`config.mk`:
```
export PLATFORM = asap7
export DESIGN_NAME = inst_rom_loader_flat
export DESIGN_NICKNAME = d
export VERILOG_FILES = /design/src/rtl/inst_rom_loader_if.sv /design/src/rtl/inst_rom_loader.sv /design/src/flat_wrapper.sv
export SDC_FILE = /design/constraint.sdc
export NUM_CORES = 1
export LEC_CHECK = 0
export ABC_AREA = 0
export BUFFER_PORTS_ARGS = -buffer_cell BUFx2_ASAP7_75t_R
export CAP_MARGIN = 15
export CORE_MARGIN = 2.5
export CORE_UTILIZATION = 63
export CORNER = BC
export CTS_CLUSTER_SIZE = 10
export DETAILED_ROUTE_END_ITERATION = 12
export PLACE_DENSITY = 0.86
export SYNTH_ARGS = -nofsm -noshare
export SYNTH_HDL_FRONTEND = slang
export SYNTH_SLANG_ARGS = --single-unit
```
`constraint.sdc`:
```
# times in ps, capacitances in fF
create_clock -name clk_i -period 615 [get_ports clk_i]
set_clock_uncertainty 10 [all_clocks]
set_input_delay 92.25 -clock clk_i [delete_from_list [all_inputs] [get_ports clk_i]]
set_output_delay 92.25 -clock clk_i [all_outputs]
set_load 5 [all_outputs]
```
`src/rtl/inst_rom_loader_if.sv`:
```
// inst_rom_loader_if: byte-stream handshake plus instruction-memory write bus.
// The master modport drives the byte stream and observes the memory writes.
// The slave modport is the loader's side of the same signals.
interface inst_rom_loader_if #(
  parameter int ADDR_W = 10
);
  logic [7:0]        byte_i;
  logic              byte_valid_i;
  logic              byte_ready_o;
  logic              mem_we_o;
  logic [ADDR_W-1:0] mem_addr_o;
  logic [31:0]       mem_wdata_o;

  modport master (
    output byte_i, byte_valid_i,
    input  byte_ready_o, mem_we_o, mem_addr_o, mem_wdata_o
  );

  modport slave (
    input  byte_i, byte_valid_i,
    output byte_ready_o, mem_we_o, mem_addr_o, mem_wdata_o
  );
endinterface

```
`src/rtl/inst_rom_loader.sv`:
```
// inst_rom_loader: boot-time instruction memory writer.
// Consumes a byte stream: 4-byte little-endian word count N, then N
// little-endian 32-bit words, each written to the instruction memory
// through a single-cycle write strobe. The core is held in reset until the
// image is complete.
// Optional feature macro: LOADER_CKSUM_EN -- when defined, a trailing byte
// must equal the XOR of every accepted length/data byte, else the load fails.
// All outputs come straight from flops; no combinational path from the
// byte stream to any output.
module inst_rom_loader #(
  parameter int ADDR_W = 10
) (
  input  logic                  clk_i,
  input  logic                  rst_i,
  inst_rom_loader_if.slave      bus,
  input  logic                  start_i,
  output logic                  cpu_hold_o,
  output logic                  done_o,
  output logic                  err_o
);

  // Largest legal word count: the whole memory.
  localparam logic [32:0] CAP = 33'd1 << ADDR_W;

  typedef enum logic [2:0] {
    S_LEN,
    S_DATA,
    S_WRITE,
`ifdef LOADER_CKSUM_EN
    S_CKSUM,
`endif
    S_DONE,
    S_ERR
  } state_t;

  // State entered once the last word is written (or N == 0).
`ifdef LOADER_CKSUM_EN
  localparam state_t S_TAIL = S_CKSUM;
`else
  localparam state_t S_TAIL = S_DONE;
`endif

  // Control state
  state_t            state_q, state_d;
  logic [1:0]        cnt_q, cnt_d;
  logic [ADDR_W:0]   idx_q, idx_d;
`ifdef LOADER_CKSUM_EN
  logic [7:0]        xor_q, xor_d;
`endif

  // Data shift registers
  logic [31:0]       len_q, word_q;
  logic [31:0]       len_sh, word_sh;

  // Registered outputs
  logic              byte_ready_q;
  logic              mem_we_q, mem_we_d;
  logic [ADDR_W-1:0] mem_addr_q, mem_addr_d;
  logic [31:0]       mem_wdata_q, mem_wdata_d;
  logic              cpu_hold_q;
  logic              done_q;
  logic              err_q;

  logic              take;
  logic              rearm;

  // States in which the loader consumes stream bytes.
  function automatic logic rx_state(input state_t s);
    logic r;
    r = 1'b0;
    case (s)
      S_LEN, S_DATA: r = 1'b1;
`ifdef LOADER_CKSUM_EN
      S_CKSUM:       r = 1'b1;
`endif
      default:       r = 1'b0;
    endcase
    return r;
  endfunction

  assign take    = bus.byte_valid_i & byte_ready_q;
  assign rearm   = start_i & ((state_q == S_DONE) | (state_q == S_ERR));
  assign len_sh  = {bus.byte_i, len_q[31:8]};
  assign word_sh = {bus.byte_i, word_q[31:8]};

  // Next-state and next-output decode for the load sequence
  always_comb begin
    state_d     = state_q;
    cnt_d       = cnt_q;
    idx_d       = idx_q;
`ifdef LOADER_CKSUM_EN
    xor_d       = xor_q;
`endif
    mem_we_d    = 1'b0;
    mem_addr_d  = mem_addr_q;
    mem_wdata_d = mem_wdata_q;
    case (state_q)
      S_LEN: begin
        if (take) begin
          cnt_d = cnt_q + 2'd1;
`ifdef LOADER_CKSUM_EN
          xor_d = xor_q ^ bus.byte_i;
`endif
          if (cnt_q == 2'd3) begin
            if ({1'b0, len_sh} > CAP) begin
              state_d = S_ERR;
            end else if (len_sh == 32'd0) begin
              state_d = S_TAIL;
            end else begin
              state_d = S_DATA;
              idx_d   = '0;
            end
          end
        end
      end
      S_DATA: begin
        if (take) begin
          cnt_d = cnt_q + 2'd1;
`ifdef LOADER_CKSUM_EN
          xor_d = xor_q ^ bus.byte_i;
`endif
          if (cnt_q == 2'd3) begin
            state_d     = S_WRITE;
            mem_we_d    = 1'b1;
            mem_addr_d  = idx_q[ADDR_W-1:0];
            mem_wdata_d = word_sh;
          end
        end
      end
      S_WRITE: begin
        idx_d = idx_q + 1'b1;
        if (32'(idx_d) == len_q) state_d = S_TAIL;
        else                     state_d = S_DATA;
      end
`ifdef LOADER_CKSUM_EN
      S_CKSUM: begin
        if (take) state_d = (bus.byte_i == xor_q) ? S_DONE : S_ERR;
      end
`endif
      S_DONE, S_ERR: begin
        if (start_i) begin
          state_d = S_LEN;
          cnt_d   = '0;
          idx_d   = '0;
`ifdef LOADER_CKSUM_EN
          xor_d   = '0;
`endif
        end
      end
      default: state_d = S_LEN;
    endcase
  end

  // FSM state and registered outputs; outputs decode from the next state
  always_ff @(posedge clk_i or negedge rst_i) begin
    if (!rst_i) begin
      state_q      <= S_LEN;
      cnt_q        <= '0;
      idx_q        <= '0;
`ifdef LOADER_CKSUM_EN
      xor_q        <= '0;
`endif
      byte_ready_q <= 1'b1;
      mem_we_q     <= 1'b0;
      mem_addr_q   <= '0;
      mem_wdata_q  <= '0;
      cpu_hold_q   <= 1'b1;
      done_q       <= 1'b0;
      err_q        <= 1'b0;
    end else begin
      state_q      <= state_d;
      cnt_q        <= cnt_d;
      idx_q        <= idx_d;
`ifdef LOADER_CKSUM_EN
      xor_q        <= xor_d;
`endif
      byte_ready_q <= rx_state(state_d);
      mem_we_q     <= mem_we_d;
      mem_addr_q   <= mem_addr_d;
      mem_wdata_q  <= mem_wdata_d;
      cpu_hold_q   <= (state_d != S_DONE);
      done_q       <= (state_d == S_DONE);
      err_q        <= (state_d == S_ERR);
    end
  end

  // Length and word shift registers: bytes arrive LSB first; a full
  // 4-byte shift always overwrites stale contents, so no reset is needed
  always_ff @(posedge clk_i) begin
    if (rearm) begin
      len_q  <= '0;
      word_q <= '0;
    end else begin
      if (take && (state_q == S_LEN))  len_q  <= len_sh;
      if (take && (state_q == S_DATA)) word_q <= word_sh;
    end
  end

  assign bus.byte_ready_o = byte_ready_q;
  assign bus.mem_we_o     = mem_we_q;
  assign bus.mem_addr_o   = mem_addr_q;
  assign bus.mem_wdata_o  = mem_wdata_q;
  assign cpu_hold_o       = cpu_hold_q;
  assign done_o           = done_q;
  assign err_o            = err_q;

endmodule
```
`src/flat_wrapper.sv`:
```
// flat-port wrapper written by rule: the top's interface ports become plain ports
module inst_rom_loader_flat 
#(
  parameter int ADDR_W = 10
)
  (clk_i, rst_i, start_i, cpu_hold_o, done_o, err_o, bus_byte_i, bus_byte_valid_i, bus_byte_ready_o, bus_mem_we_o, bus_mem_addr_o, bus_mem_wdata_o);
  inst_rom_loader_if #(.ADDR_W(ADDR_W)) bus_i ();
  input  logic clk_i;
  input  logic rst_i;
  input  logic start_i;
  output logic cpu_hold_o;
  output logic done_o;
  output logic err_o;
  input wire logic [$bits(bus_i.byte_i)-1:0] bus_byte_i;
  input wire logic [$bits(bus_i.byte_valid_i)-1:0] bus_byte_valid_i;
  output wire logic [$bits(bus_i.byte_ready_o)-1:0] bus_byte_ready_o;
  output wire logic [$bits(bus_i.mem_we_o)-1:0] bus_mem_we_o;
  output wire logic [$bits(bus_i.mem_addr_o)-1:0] bus_mem_addr_o;
  output wire logic [$bits(bus_i.mem_wdata_o)-1:0] bus_mem_wdata_o;
  assign bus_i.byte_i = bus_byte_i;
  assign bus_i.byte_valid_i = bus_byte_valid_i;
  assign bus_byte_ready_o = bus_i.byte_ready_o;
  assign bus_mem_we_o = bus_i.mem_we_o;
  assign bus_mem_addr_o = bus_i.mem_addr_o;
  assign bus_mem_wdata_o = bus_i.mem_wdata_o;
  inst_rom_loader #(.ADDR_W(ADDR_W)) u_core (.clk_i(clk_i), .rst_i(rst_i), .bus(bus_i), .start_i(start_i), .cpu_hold_o(cpu_hold_o), .done_o(done_o), .err_o(err_o));
endmodule
```
==> results of run 1 <==
final timing paths:
kind                                   start                   endpoint  cells after the start
max                          u_core.cnt_q[0]   u_core.bus.mem_addr_o[6]                      6
min                        u_core.word_q[11]  u_core.bus.mem_wdata_o[3]                      2
max reg2reg                  u_core.cnt_q[0]   u_core.bus.mem_addr_o[6]                      6
min reg2reg                u_core.word_q[11]  u_core.bus.mem_wdata_o[3]                      2
max in group asynchronous              rst_i          u_core.cpu_hold_o                      1
min in group asynchronous              rst_i  u_core.bus.mem_wdata_o[5]                      1
cells in the mapped netlist:
master / number / area share (%)
INVx1: 95 / 5.1
NAND2x1: 85 / 9.2
DFFASRHQNx1: 62 / 29
OA211x2: 59 / 8.5
DFFHQNx1: 56 / 20
OA21x2: 40 / 5.0
BUFx2: 37 / 3.3
OR3x1: 23 / 2.5
AO21x1: 17 / 1.8
AND2x2: 13 / 1.4
OR4x1: 12 / 1.5
AND3x1: 11 / 1.2
XNOR2x2: 10 / 2.0
AOI21x1: 7 / 1.0
NOR2x1: 7 / 0.75
OAI21x1: 7 / 1.0
XOR2x2: 7 / 1.4
AND4x1: 5 / 0.63
OR2x2: 5 / 0.54
OR5x1: 4 / 0.57
AND5x1: 3 / 0.43
OAI22x1: 3 / 0.54
AOI22x1: 2 / 0.36
BUFx3: 2 / 0.22
BUFx6f: 2 / 0.36
INVx2: 2 / 0.14
NAND3x1: 2 / 0.39
AND2x4: 1 / 0.18
AND3x2: 1 / 0.13
AO22x1: 1 / 0.16
BUFx4f: 1 / 0.14
OR3x2: 1 / 0.13
OR4x2: 1 / 0.14
TIEHIx1: 1 / 0.054
XNOR2x1: 1 / 0.22
critical path, stage by stage (launching register included):
cell and delay, ps:
DFFASRHQNx1 54, NOR2x1 14, INVx1 53, OR2x2 40, INVx2 63, NAND2x1 28, OA21x2 19
layout by cell type (no fill, tap or decap), drive strengths merged, types with 14 or more instances in the layout:
cell	instances
INV	101
BUF	88
NAND2	85
DFFASRHQN	62
TIEHI	62
OA211	59
DFFHQN	56
OA21	40
OR3	24
AO21	17
AND2	14
layer usage:
metal	vias up	part of all wire, %
M1	2057	-
M2	2849	37
M3	293	48
M4	48	11
M5	0	3.7
M6	0	0
M7	-	0
state kept, by name, indices dropped and copies added, names as in the netlist:
| register | cells |
|---|---|
| u_core.err_o | 1 |
| u_core.bus.mem_wdata_o | 32 |
| u_core.cpu_hold_o | 1 |
| u_core.bus.mem_we_o | 1 |
| u_core.len_q | 32 |
| u_core.cnt_q | 2 |
| u_core.word_q | 24 |
| u_core.done_o | 1 |
| u_core.idx_q | 11 |
| u_core.state_q | 2 |
| u_core.bus.mem_addr_o | 10 |
| u_core.bus.byte_ready_o | 1 |
cells by family after synthesis:
group / Yosys count / share of synthesized area (%)
AOI/OAI and AO/OA: 136 / 18.40
xor gates and xnor gates: 18 / 3.573
buffers and inverters: 139 / 9.300
DFF: 118 / 49.05
other: 1 / 0.05386
and+or+nand+nor: 174 / 19.62
metrics by stage:
| step | instance area [um2] | hold WS (ps) | utilization [%] | power [mW] | worst slack, ps |
|---|---|---|---|---|---|
| after floorplan | 83.88 | 34.84 | - | 1.129 | 344.0 |
| after global placement | 87.41 | 35.46 | 69.96 | 1.221 | 283.7 |
| after detailed placement | 87.41 | 35.59 | 69.96 | 1.231 | 282.8 |
| after CTS | 92.92 | 34.46 | 74.37 | 1.581 | 299.4 |
| after global routing | 92.92 | 35.93 | 74.37 | 1.625 | 277.1 |
| final | 92.92 | 34.45 | 74.37 | 1.575 | 290.6 |
report_power, final:
group	internal (mW)	switching (mW)	leakage, nW
logic	0.305	0.300	30.0
registers	0.507	0.110	15.9
clock network	0.234	0.118	5.06
total	1.05	0.529	50.9
final cells by class:
type | count | area (um2) | share of cell area, %
flip-flops and latches | 118 | 39.83 | 42.87
repair buffers | 60 | 4.403 | 4.739
tie cells | 62 | 2.712 | 2.919
clock inverters | 4 | 0.3062 | 0.3295
well taps | 82 | 2.391 | 2.573
multi-input cells | 328 | 33.80 | 36.37
inverters | 97 | 4.272 | 4.598
clock buffers | 28 | 5.205 | 5.602
==> qor.yml, run 1 <==
timing:
  finalCriticalPeriod_ps: 324.4
  max_slew_margin_pct: 30.31
  period_share_pct: 52.74
  slew_violations: 0
  clock.fmax_mhz: 3083
  tightest_slew_ps: 223.0
  rsz0062_at_grt: "no"
  finalSetupTns_ps: 0
  finalHoldViolCount: 0
  setup_viol: 0
detailed_routing:
  wl_m3_um: 693
  drt_first_pass_iters: 4
  wirelength_mm: 1.441
  wl_m4_um: 161
  wl_per_cell_um: 1.850
  vias: 5247
  initialDrtViolationCount: 146
  route.detailed.drc: 0
  ant_nets: 0
  drt-m2-wl_um: 532
  viasPerCell: 6.736
grt:
  grt_use_m4_pct: 2.882
  track_usage_pct: 6.709
  grt_util_m3_pct: 13.06
  grt_use_m2_pct: 14.84
  grt_pass1_wl_mm: 2.360
  grt_max_degree: 68
  first_global_vias: 4801
  grt_overflow: 0
  top_usage_layer: "M2"
worst_setup_path:
  cp-end-kind: "flip-flop"
  start_kind: "flip-flop"
  worstPathRequired_ps: 650
  arrival_ps: 360
  path_max_fanout: 62
  r2r_slack_ps: 291
  critPathKind: "flip-flop to flip-flop"
placement:
  io_buffers: 58
  gp_congestion: 0.5449
  hpwl_mm: 1.029
  dp_cells: 747
power:
  power.density_nw_per_um2: 16950
  p_leak_nw: 50.93
  peakVddDrop_v: 0.01087
clock_tree:
  cts_buffers: 17
  cts_tree: "built"
  htree_levels: 4
  cts_buffer_depth: 2
  cts_hold_buf: 0
  cts.clk_slew.worst_paths_ps: 11
  clkSinkCount: 118
  worstSkewPairLatency_ps: 61
  cts_setup_buffers: 0
  post_cts_resized: 0
  cts_root_buffer: "BUFx4"
die:
  fp.dieH_um: 16.35
  start_util_pct: 65.00
  rows: 41
  die_x_um: 16.35
  die_area_um2: 267.4
  core_area_um2: 124.9
  ioPinCount: 59
logic_synthesis:
  syn_area_um2: 81.21
  yosysSeqAreaShare_pct: 49.05
  synth_area_per_cell_um2: 0.1386
  ys_seq_elements: 118
  ys_warn_count: 1
  synth_cell_types: 35
  syn_inst: 586
layout:
  area_growth_pct: 14.42
  n_antenna_cell: 0
  fin_cells: 779
  layout-drive-gt1-share_pct: 33.43
  n_fill_cell: 584
  nNetsFinal: 696
outcome:
  status: "complete, no violations"
run:
  max-cap-violations: 0
worst_hold_path:
  hold_path.class: "flip-flop to flip-flop"
Power figures use the tool's default switching activity.
==> run 2, diff against run 1 <==
Settings changed: CORE_UTILIZATION 63 to 54, PLACE_DENSITY 0.86 to 0.78.
Clock period 615 ps to 294 ps, I/O delays scaled along.
==> run 2 against run 1 <==
Against the previous run: maximum frequency rose by 16%; worst setup slack got worse by 280 ps; design area rose by 2.8%; register-to-register slack got worse by 280 ps; non-clock buffer count rose by 24; via count rose by 3.2%; die area rose by 11%; critical path depth did not move; final cell count rose by 3.9%; core utilization fell by 8.5 points; sequential power rose by 100%; largest cell class unchanged; largest power group is now combinational logic.
==> qor.yml, run 2 (synthesis gave the netlist of run 1 again) <==
grt:
  grt_overflow: 0  # unchanged
  grt_util_m3_pct: 11.80  # -1.3 points
  first_global_vias: 4959  # +3.3%
  grt_pass1_wl_mm: 2.452  # +3.9%
  track_usage_pct: 6.265  # -0.44 points
  grt_use_m4_pct: 2.926  # +0.044 points
  top_usage_layer: "M2"
  grt_max_degree: 67  # -1.5%
  grt_use_m2_pct: 13.97  # -0.87 points
detailed_routing:
  wl_m4_um: 178  # +11%
  initialDrtViolationCount: 129  # -12%
  ant_nets: 0  # unchanged
  vias: 5417  # +3.2%
  drt_first_pass_iters: 3  # -1
  wirelength_mm: 1.519  # +5.4%
  viasPerCell: 6.696  # -0.59%
  wl_m3_um: 723  # +4.3%
  route.detailed.drc: 0  # unchanged
  wl_per_cell_um: 1.878  # +1.5%
  drt-m2-wl_um: 570  # +7.1%
power:
  pwr-share-comb_pct: 39.4  # +0.9 points
  intPower_mw: 2.238  # +110%
  p_clk_share_pct: 23.1  # +0.8 points
  finalPower_mw: 3.357  # +110%
  peakVddDrop_v: 0.006914  # -36%
  p_seq_share_pct: 37.5  # -1.7 points
  p_switching_mw: 1.118  # +110%
  power.density_nw_per_um2: 35140  # +110%
  switching_share_pct: 33.32  # -0.25 points
  p_leak_nw: 53.49  # +5.0%
timing:
  tightest_slew_ps: 133.5  # -89.52 ps
  slew_violations: 0  # unchanged
  finalCriticalPeriod_ps: 279.3  # -45.05 ps
  max_slew_margin_pct: 58.28  # +28 points
  finalSetupTns_ps: 0  # unchanged
  whs_ps: 3.794  # -30.66 ps
  finalHoldViolCount: 0  # unchanged
  setup_viol: 0  # unchanged
  clock.fmax_mhz: 3580  # +16%
  period_share_pct: 95.01  # +42 points
  rsz0062_at_grt: "no"
worst_setup_path:
  path_buf_inv: 0  # -2
  arrival_ps: 315  # -45 ps
  critPathTopFamily: "simple AND/OR/NAND/NOR gates"
  worstPathRequired_ps: 329  # -321 ps
  cpPeakStageDelay_ps: 56  # -6 ps
  path_max_fanout: 10  # -84%
  r2r-start: "u_core.idx_q[2]"
  cp_common_cell: "OR4x1"
  crit_chain: "OR4x1 -> OR4x1 -> XOR2x2 -> XNOR2x2 -> OR4x2 -> NAND2x1"
  crit_cells: 6  # unchanged
  r2r_slack_ps: 15  # -276 ps
  rr_worst_depth: 6  # unchanged
  crit_path_top_delay_cell: "OR4x1"
  start_kind: "flip-flop"
  critPathKind: "flip-flop to flip-flop"
  cp-end-kind: "flip-flop"
  cp-startpoint: "u_core.idx_q[2]"
layout:
  layout-drive-gt1-share_pct: 35.64  # +2.2 points
  fin_cells: 809  # +3.9%
  layout_commonest_cell: "INVx1"
  n_fill_cell: 716  # +23%
  area_growth_pct: 17.61
  n_antenna_cell: 0  # unchanged
  final_cell_mix: "INVx1, NAND2x1, BUFx2"
  nNetsFinal: 720  # +3.4%
clock_tree:
  cts.clk_slew.worst_paths_ps: 10  # about the same
  clkSinkCount: 118  # unchanged
  cts_buffers: 17  # unchanged
  post_cts_resized: 0  # unchanged
  worstSkewPairLatency_ps: 61  # about the same
  cts_buffer_depth: 2  # unchanged
  htree_levels: 4  # unchanged
  cts_setup_buffers: 0  # unchanged
  cts_root_buffer: "BUFx4"
  cts_tree: "built"
die:
  start_util_pct: 56.01  # -9.0 points
  fp.dieH_um: 17.26  # +5.6%
  die_x_um: 17.26  # +5.6%
  die_area_um2: 298.0  # +11%
  core_area_um2: 145.0  # +16%
  ioPinCount: 59  # unchanged
  rows: 44  # +7.3%
run:
  max-cap-violations: 0  # unchanged
placement:
  dp_cells: 767  # +2.7%
  io_buffers: 58  # unchanged
  gp_congestion: 0.5311  # -2.5%
  hpwl_mm: 1.094  # +6.3%
outcome:
  status: "complete, no violations"
worst_hold_path:
  hold_path.class: "primary input to asynchronous set/reset pin"
run 2: cell types whose count changed in the layout (fill, tap and decap cells not counted), sizes merged:
| cell | change |
|---|---|
| BUF | +25 |
| INV | -1 |
run 2: power groups by stage:
stage / Combinational [mW] / Clock (mW) / Sequential (mW)
CTS: 1.33 / 0.781 / 1.26
global placement: 1.31 / 0 / 1.27
detailed placement: 1.32 / 0 / 1.28
finish: 1.32 / 0.775 / 1.26
floorplan: 1.12 / 0 / 1.25
global route: 1.38 / 0.804 / 1.28
run 2: what timing repair did:
action	in CTS	in global routing
endpoints found under the hold margin	37	0
endpoints found under the setup margin	0	0
hold buffers	10	0
run 2: worst register-to-register path: stages (launching register included):
cell         delay, ps
DFFASRHQNx1         56
OR4x1               56
OR4x1               41
XOR2x2              29
XNOR2x2             25
OR4x2               34
NAND2x1             13
run 2: per-layer routing:
| metal | vias up | share of wire (%) |
|---|---|---|
| M5 | 2 | 3.1 |
| M1 | 2105 | - |
| M6 | 0 | 0 |
| M2 | 2929 | 38 |
| M7 | - | 0 |
| M3 | 328 | 48 |
| M4 | 53 | 12 |
run 2: final timing paths:
kind | endpoint
setup / recovery | u_core.done_o
hold / removal | u_core.bus.mem_wdata_o[4]
setup reg to reg | u_core.done_o
hold reg to reg | u_core.bus.mem_wdata_o[4]
max in group asynchronous | u_core.cpu_hold_o
min in group clk_i | u_core.word_q[31]
run 2: area by class of cell:
| type | count | area, um2 | area share, % |
|---|---|---|---|
| Timing Repair Buffer | 84 | 6.532 | 6.839 |
| Clock buffer | 29 | 5.555 | 5.816 |
| Inverter | 97 | 4.272 | 4.473 |
| Tap cell | 88 | 2.566 | 2.687 |
| Sequential cell | 118 | 39.83 | 41.70 |
| Multi-Input combinational cell | 328 | 33.80 | 35.38 |
| Tie cell | 62 | 2.712 | 2.839 |
| Clock inverter | 3 | 0.2479 | 0.2595 |
run 2: metrics by stage:
step	cell area (um2)	worst slack, ps	util (%)
5_1_grt	95.51	10.64	65.88
6_report	95.51	14.68	65.88
3_3_place_gp	88.98	25.58	61.37
2_1_floorplan	83.88	38.68	-
4_1_cts	95.51	14.62	65.88
3_5_place_dp	88.98	19.94	61.37
==> run 3, diff against run 2 <==
Settings changed: CORE_UTILIZATION 54 to 55, CTS_BUF_LIST set to BUFx8_ASAP7_75t_R, PLACE_DENSITY 0.78 to 0.79.
==> run 3 against run 2 <==
Against the previous run: core utilization shrank 1.0 points; worst setup slack better by 15 ps; clock power shrank 30%; maximum frequency rose by 5.7%; wire length rose by 1.1%; global-route usage increased by 0.12 points; register-to-register slack improved by 15 ps; sequential power hardly changed; total power down 6.9%; die area is 1.3% lower; critical path depth is the same.
==> qor.yml, run 3 (synthesis gave the netlist of run 1 again) <==
power:
  pwr-share-comb_pct: 42.0  # +2.6 points
  finalPower_mw: 3.125  # -6.9%
  p_seq_share_pct: 40.5  # +3.0 points
  p_clk_share_pct: 17.5  # -5.6 points
  peakVddDrop_v: 0.006612  # -4.4%
  power.density_nw_per_um2: 33540  # -4.6%
  p_switching_mw: 1.100  # -1.6%
  p_leak_nw: 51.25  # -4.2%
  intPower_mw: 2.025  # -9.5%
  switching_share_pct: 35.20  # +1.9 points
die:
  die_area_um2: 294.2  # -1.3%
  ioPinCount: 59  # unchanged
  core_area_um2: 143.7  # -0.89%
  rows: 44  # unchanged
  fp.dieH_um: 17.15  # -0.65%
  die_x_um: 17.15  # -0.65%
  start_util_pct: 56.51  # +0.50 points
worst_setup_path:
  arrival_ps: 286  # -29 ps
  rr_worst_depth: 6  # unchanged
  cp-end-kind: "flip-flop"
  critPathTopFamily: "simple AND/OR/NAND/NOR gates"
  path_buf_inv: 0  # unchanged
  start_kind: "flip-flop"
  worstPathRequired_ps: 315  # -14 ps
  crit_chain: "OR4x1 -> OR4x1 -> XOR2x2 -> XNOR2x2 -> OR4x2 -> NAND2x1"
  crit_cells: 6  # unchanged
  r2r_slack_ps: 30  # +15 ps
  path_max_fanout: 10  # unchanged
  cp_common_cell: "OR4x1"
  r2r-start: "u_core.idx_q[2]"
  critPathKind: "flip-flop to flip-flop"
  crit_path_top_delay_cell: "OR4x1"
  cpPeakStageDelay_ps: 53  # -3 ps
  r2r-end: "u_core.done_o"
detailed_routing:
  wl_per_cell_um: 1.921  # +2.3%
  initialDrtViolationCount: 204  # +58%
  drt-m2-wl_um: 592  # +3.9%
  route.detailed.drc: 0  # unchanged
  wl_m3_um: 735  # +1.7%
  wirelength_mm: 1.535  # +1.1%
  top_layer: "M5"
  viasPerCell: 6.708  # +0.19%
  ant_nets: 0  # unchanged
  wl_m4_um: 162  # -9.0%
  vias: 5360  # -1.1%
  drt_first_pass_iters: 4  # +1
worst_hold_path:
  worstHoldPathCells: 2
  min-delay-start: "bus_byte_i[4]"
  hold_path.class: "primary input to flip-flop"
  holdPathEnd: "u_core.word_q[28]"
timing:
  tightest_slew_ps: 132.9  # -0.5792 ps
  finalCriticalPeriod_ps: 264.4  # -14.95 ps
  period_share_pct: 89.92  # -5.1 points
  clock.fmax_mhz: 3783  # +5.7%
  setup_viol: 0  # unchanged
  finalHoldViolCount: 0  # unchanged
  slew_violations: 0  # unchanged
  rsz0062_at_grt: "no"
  max_slew_margin_pct: 58.47  # +0.18 points
  finalSetupTns_ps: 0  # unchanged
placement:
  dp_cells: 767  # unchanged
  gp_congestion: 0.5231  # -1.5%
  io_buffers: 58  # unchanged
  hpwl_mm: 1.119  # +2.3%
clock_tree:
  cts_buffer_depth: 2  # unchanged
  cts_buffers: 17  # unchanged
  clkSinkCount: 118  # unchanged
  htree_levels: 4  # unchanged
  cts_tree: "built"
  cts.clk_slew.worst_paths_ps: 12  # about the same
  worstSkewPairLatency_ps: 50  # -11 ps
  cts_hold_buf: 0  # -10
  cts_root_buffer: "BUFx8"
  cts_setup_buffers: 0  # unchanged
  post_cts_resized: 0  # unchanged
grt:
  first_global_vias: 4846  # -2.3%
  grt_overflow: 0  # unchanged
  grt_pass1_wl_mm: 2.462  # +0.41%
  track_usage_pct: 6.386  # +0.12 points
  grt_max_degree: 67  # unchanged
outcome:
  status: "complete, no violations"
run:
  max-cap-violations: 0  # unchanged
layout:
  area_growth_pct: 14.74
  final_cell_mix: "INVx1, NAND2x1, DFFASRHQNx1, TIEHIx1, OA211x2"
  multi_input_area_um2: 33.80  # unchanged
  n_fill_cell: 742  # +3.6%
  postLayoutCoreUtil_pct: 64.84  # -1.0 points
  nNetsFinal: 710  # -1.4%
  regArea_um2: 39.83  # unchanged
  layout-drive-gt1-share_pct: 33.76  # -1.9 points
  layout_commonest_cell: "INVx1"
  fin_cells: 799  # -1.2%
  n_antenna_cell: 0  # unchanged
run 3: changes by cell type in the layout (fill, tap and decap cells not counted), sizes merged:
cell,change
BUF,-19
INV,+9
run 3: worst max path at each step:
stage                    start            end  slack [ps]
2_1_floorplan  u_core.idx_q[3]  u_core.done_o          39
3_3_place_gp   u_core.idx_q[3]  u_core.done_o          39
3_5_place_dp   u_core.idx_q[2]  u_core.done_o          36
4_1_cts        u_core.idx_q[2]  u_core.done_o          33
5_1_grt        u_core.idx_q[2]  u_core.done_o          26
6_report       u_core.idx_q[2]  u_core.done_o          30
run 3: per-stage QoR:
stage / hold WS, ps / worst slack (ps) / area [um2]
floorplan: 8.308 / 38.68 / 83.88
global placement: 35.41 / 39.40 / 89.04
detailed placement: 35.68 / 36.42 / 89.04
CTS: 9.636 / 32.80 / 93.18
global route: 6.844 / 26.17 / 93.18
finish: 7.957 / 29.63 / 93.18
run 3: power by group through the flow:
stage	combinational [mW]	clock, mW	sequential [mW]
6_report	1.31	0.546	1.27
5_1_grt	1.38	0.574	1.28
4_1_cts	1.32	0.550	1.27
3_5_place_dp	1.32	0	1.28
3_3_place_gp	1.30	0	1.28
2_1_floorplan	1.12	0	1.25
run 3: cell type report:
cell class	count	area share (%)
inverters	97	4.585
well taps	88	2.754
repair buffers	74	6.290
multi-input cells	328	36.27
tie cells	62	2.910
clock inverters	12	0.6885
flip-flops and latches	118	42.75
clock buffers	20	3.755
run 3: routing by layer:
layer | GRT usage, % | up-vias
M3 | 11.98 | 312
M7 | 0 | -
M2 | 14.71 | 2910
M5 | 1.968 | 0
M1 | - | 2086
M6 | 0 | 0
M4 | 2.516 | 52
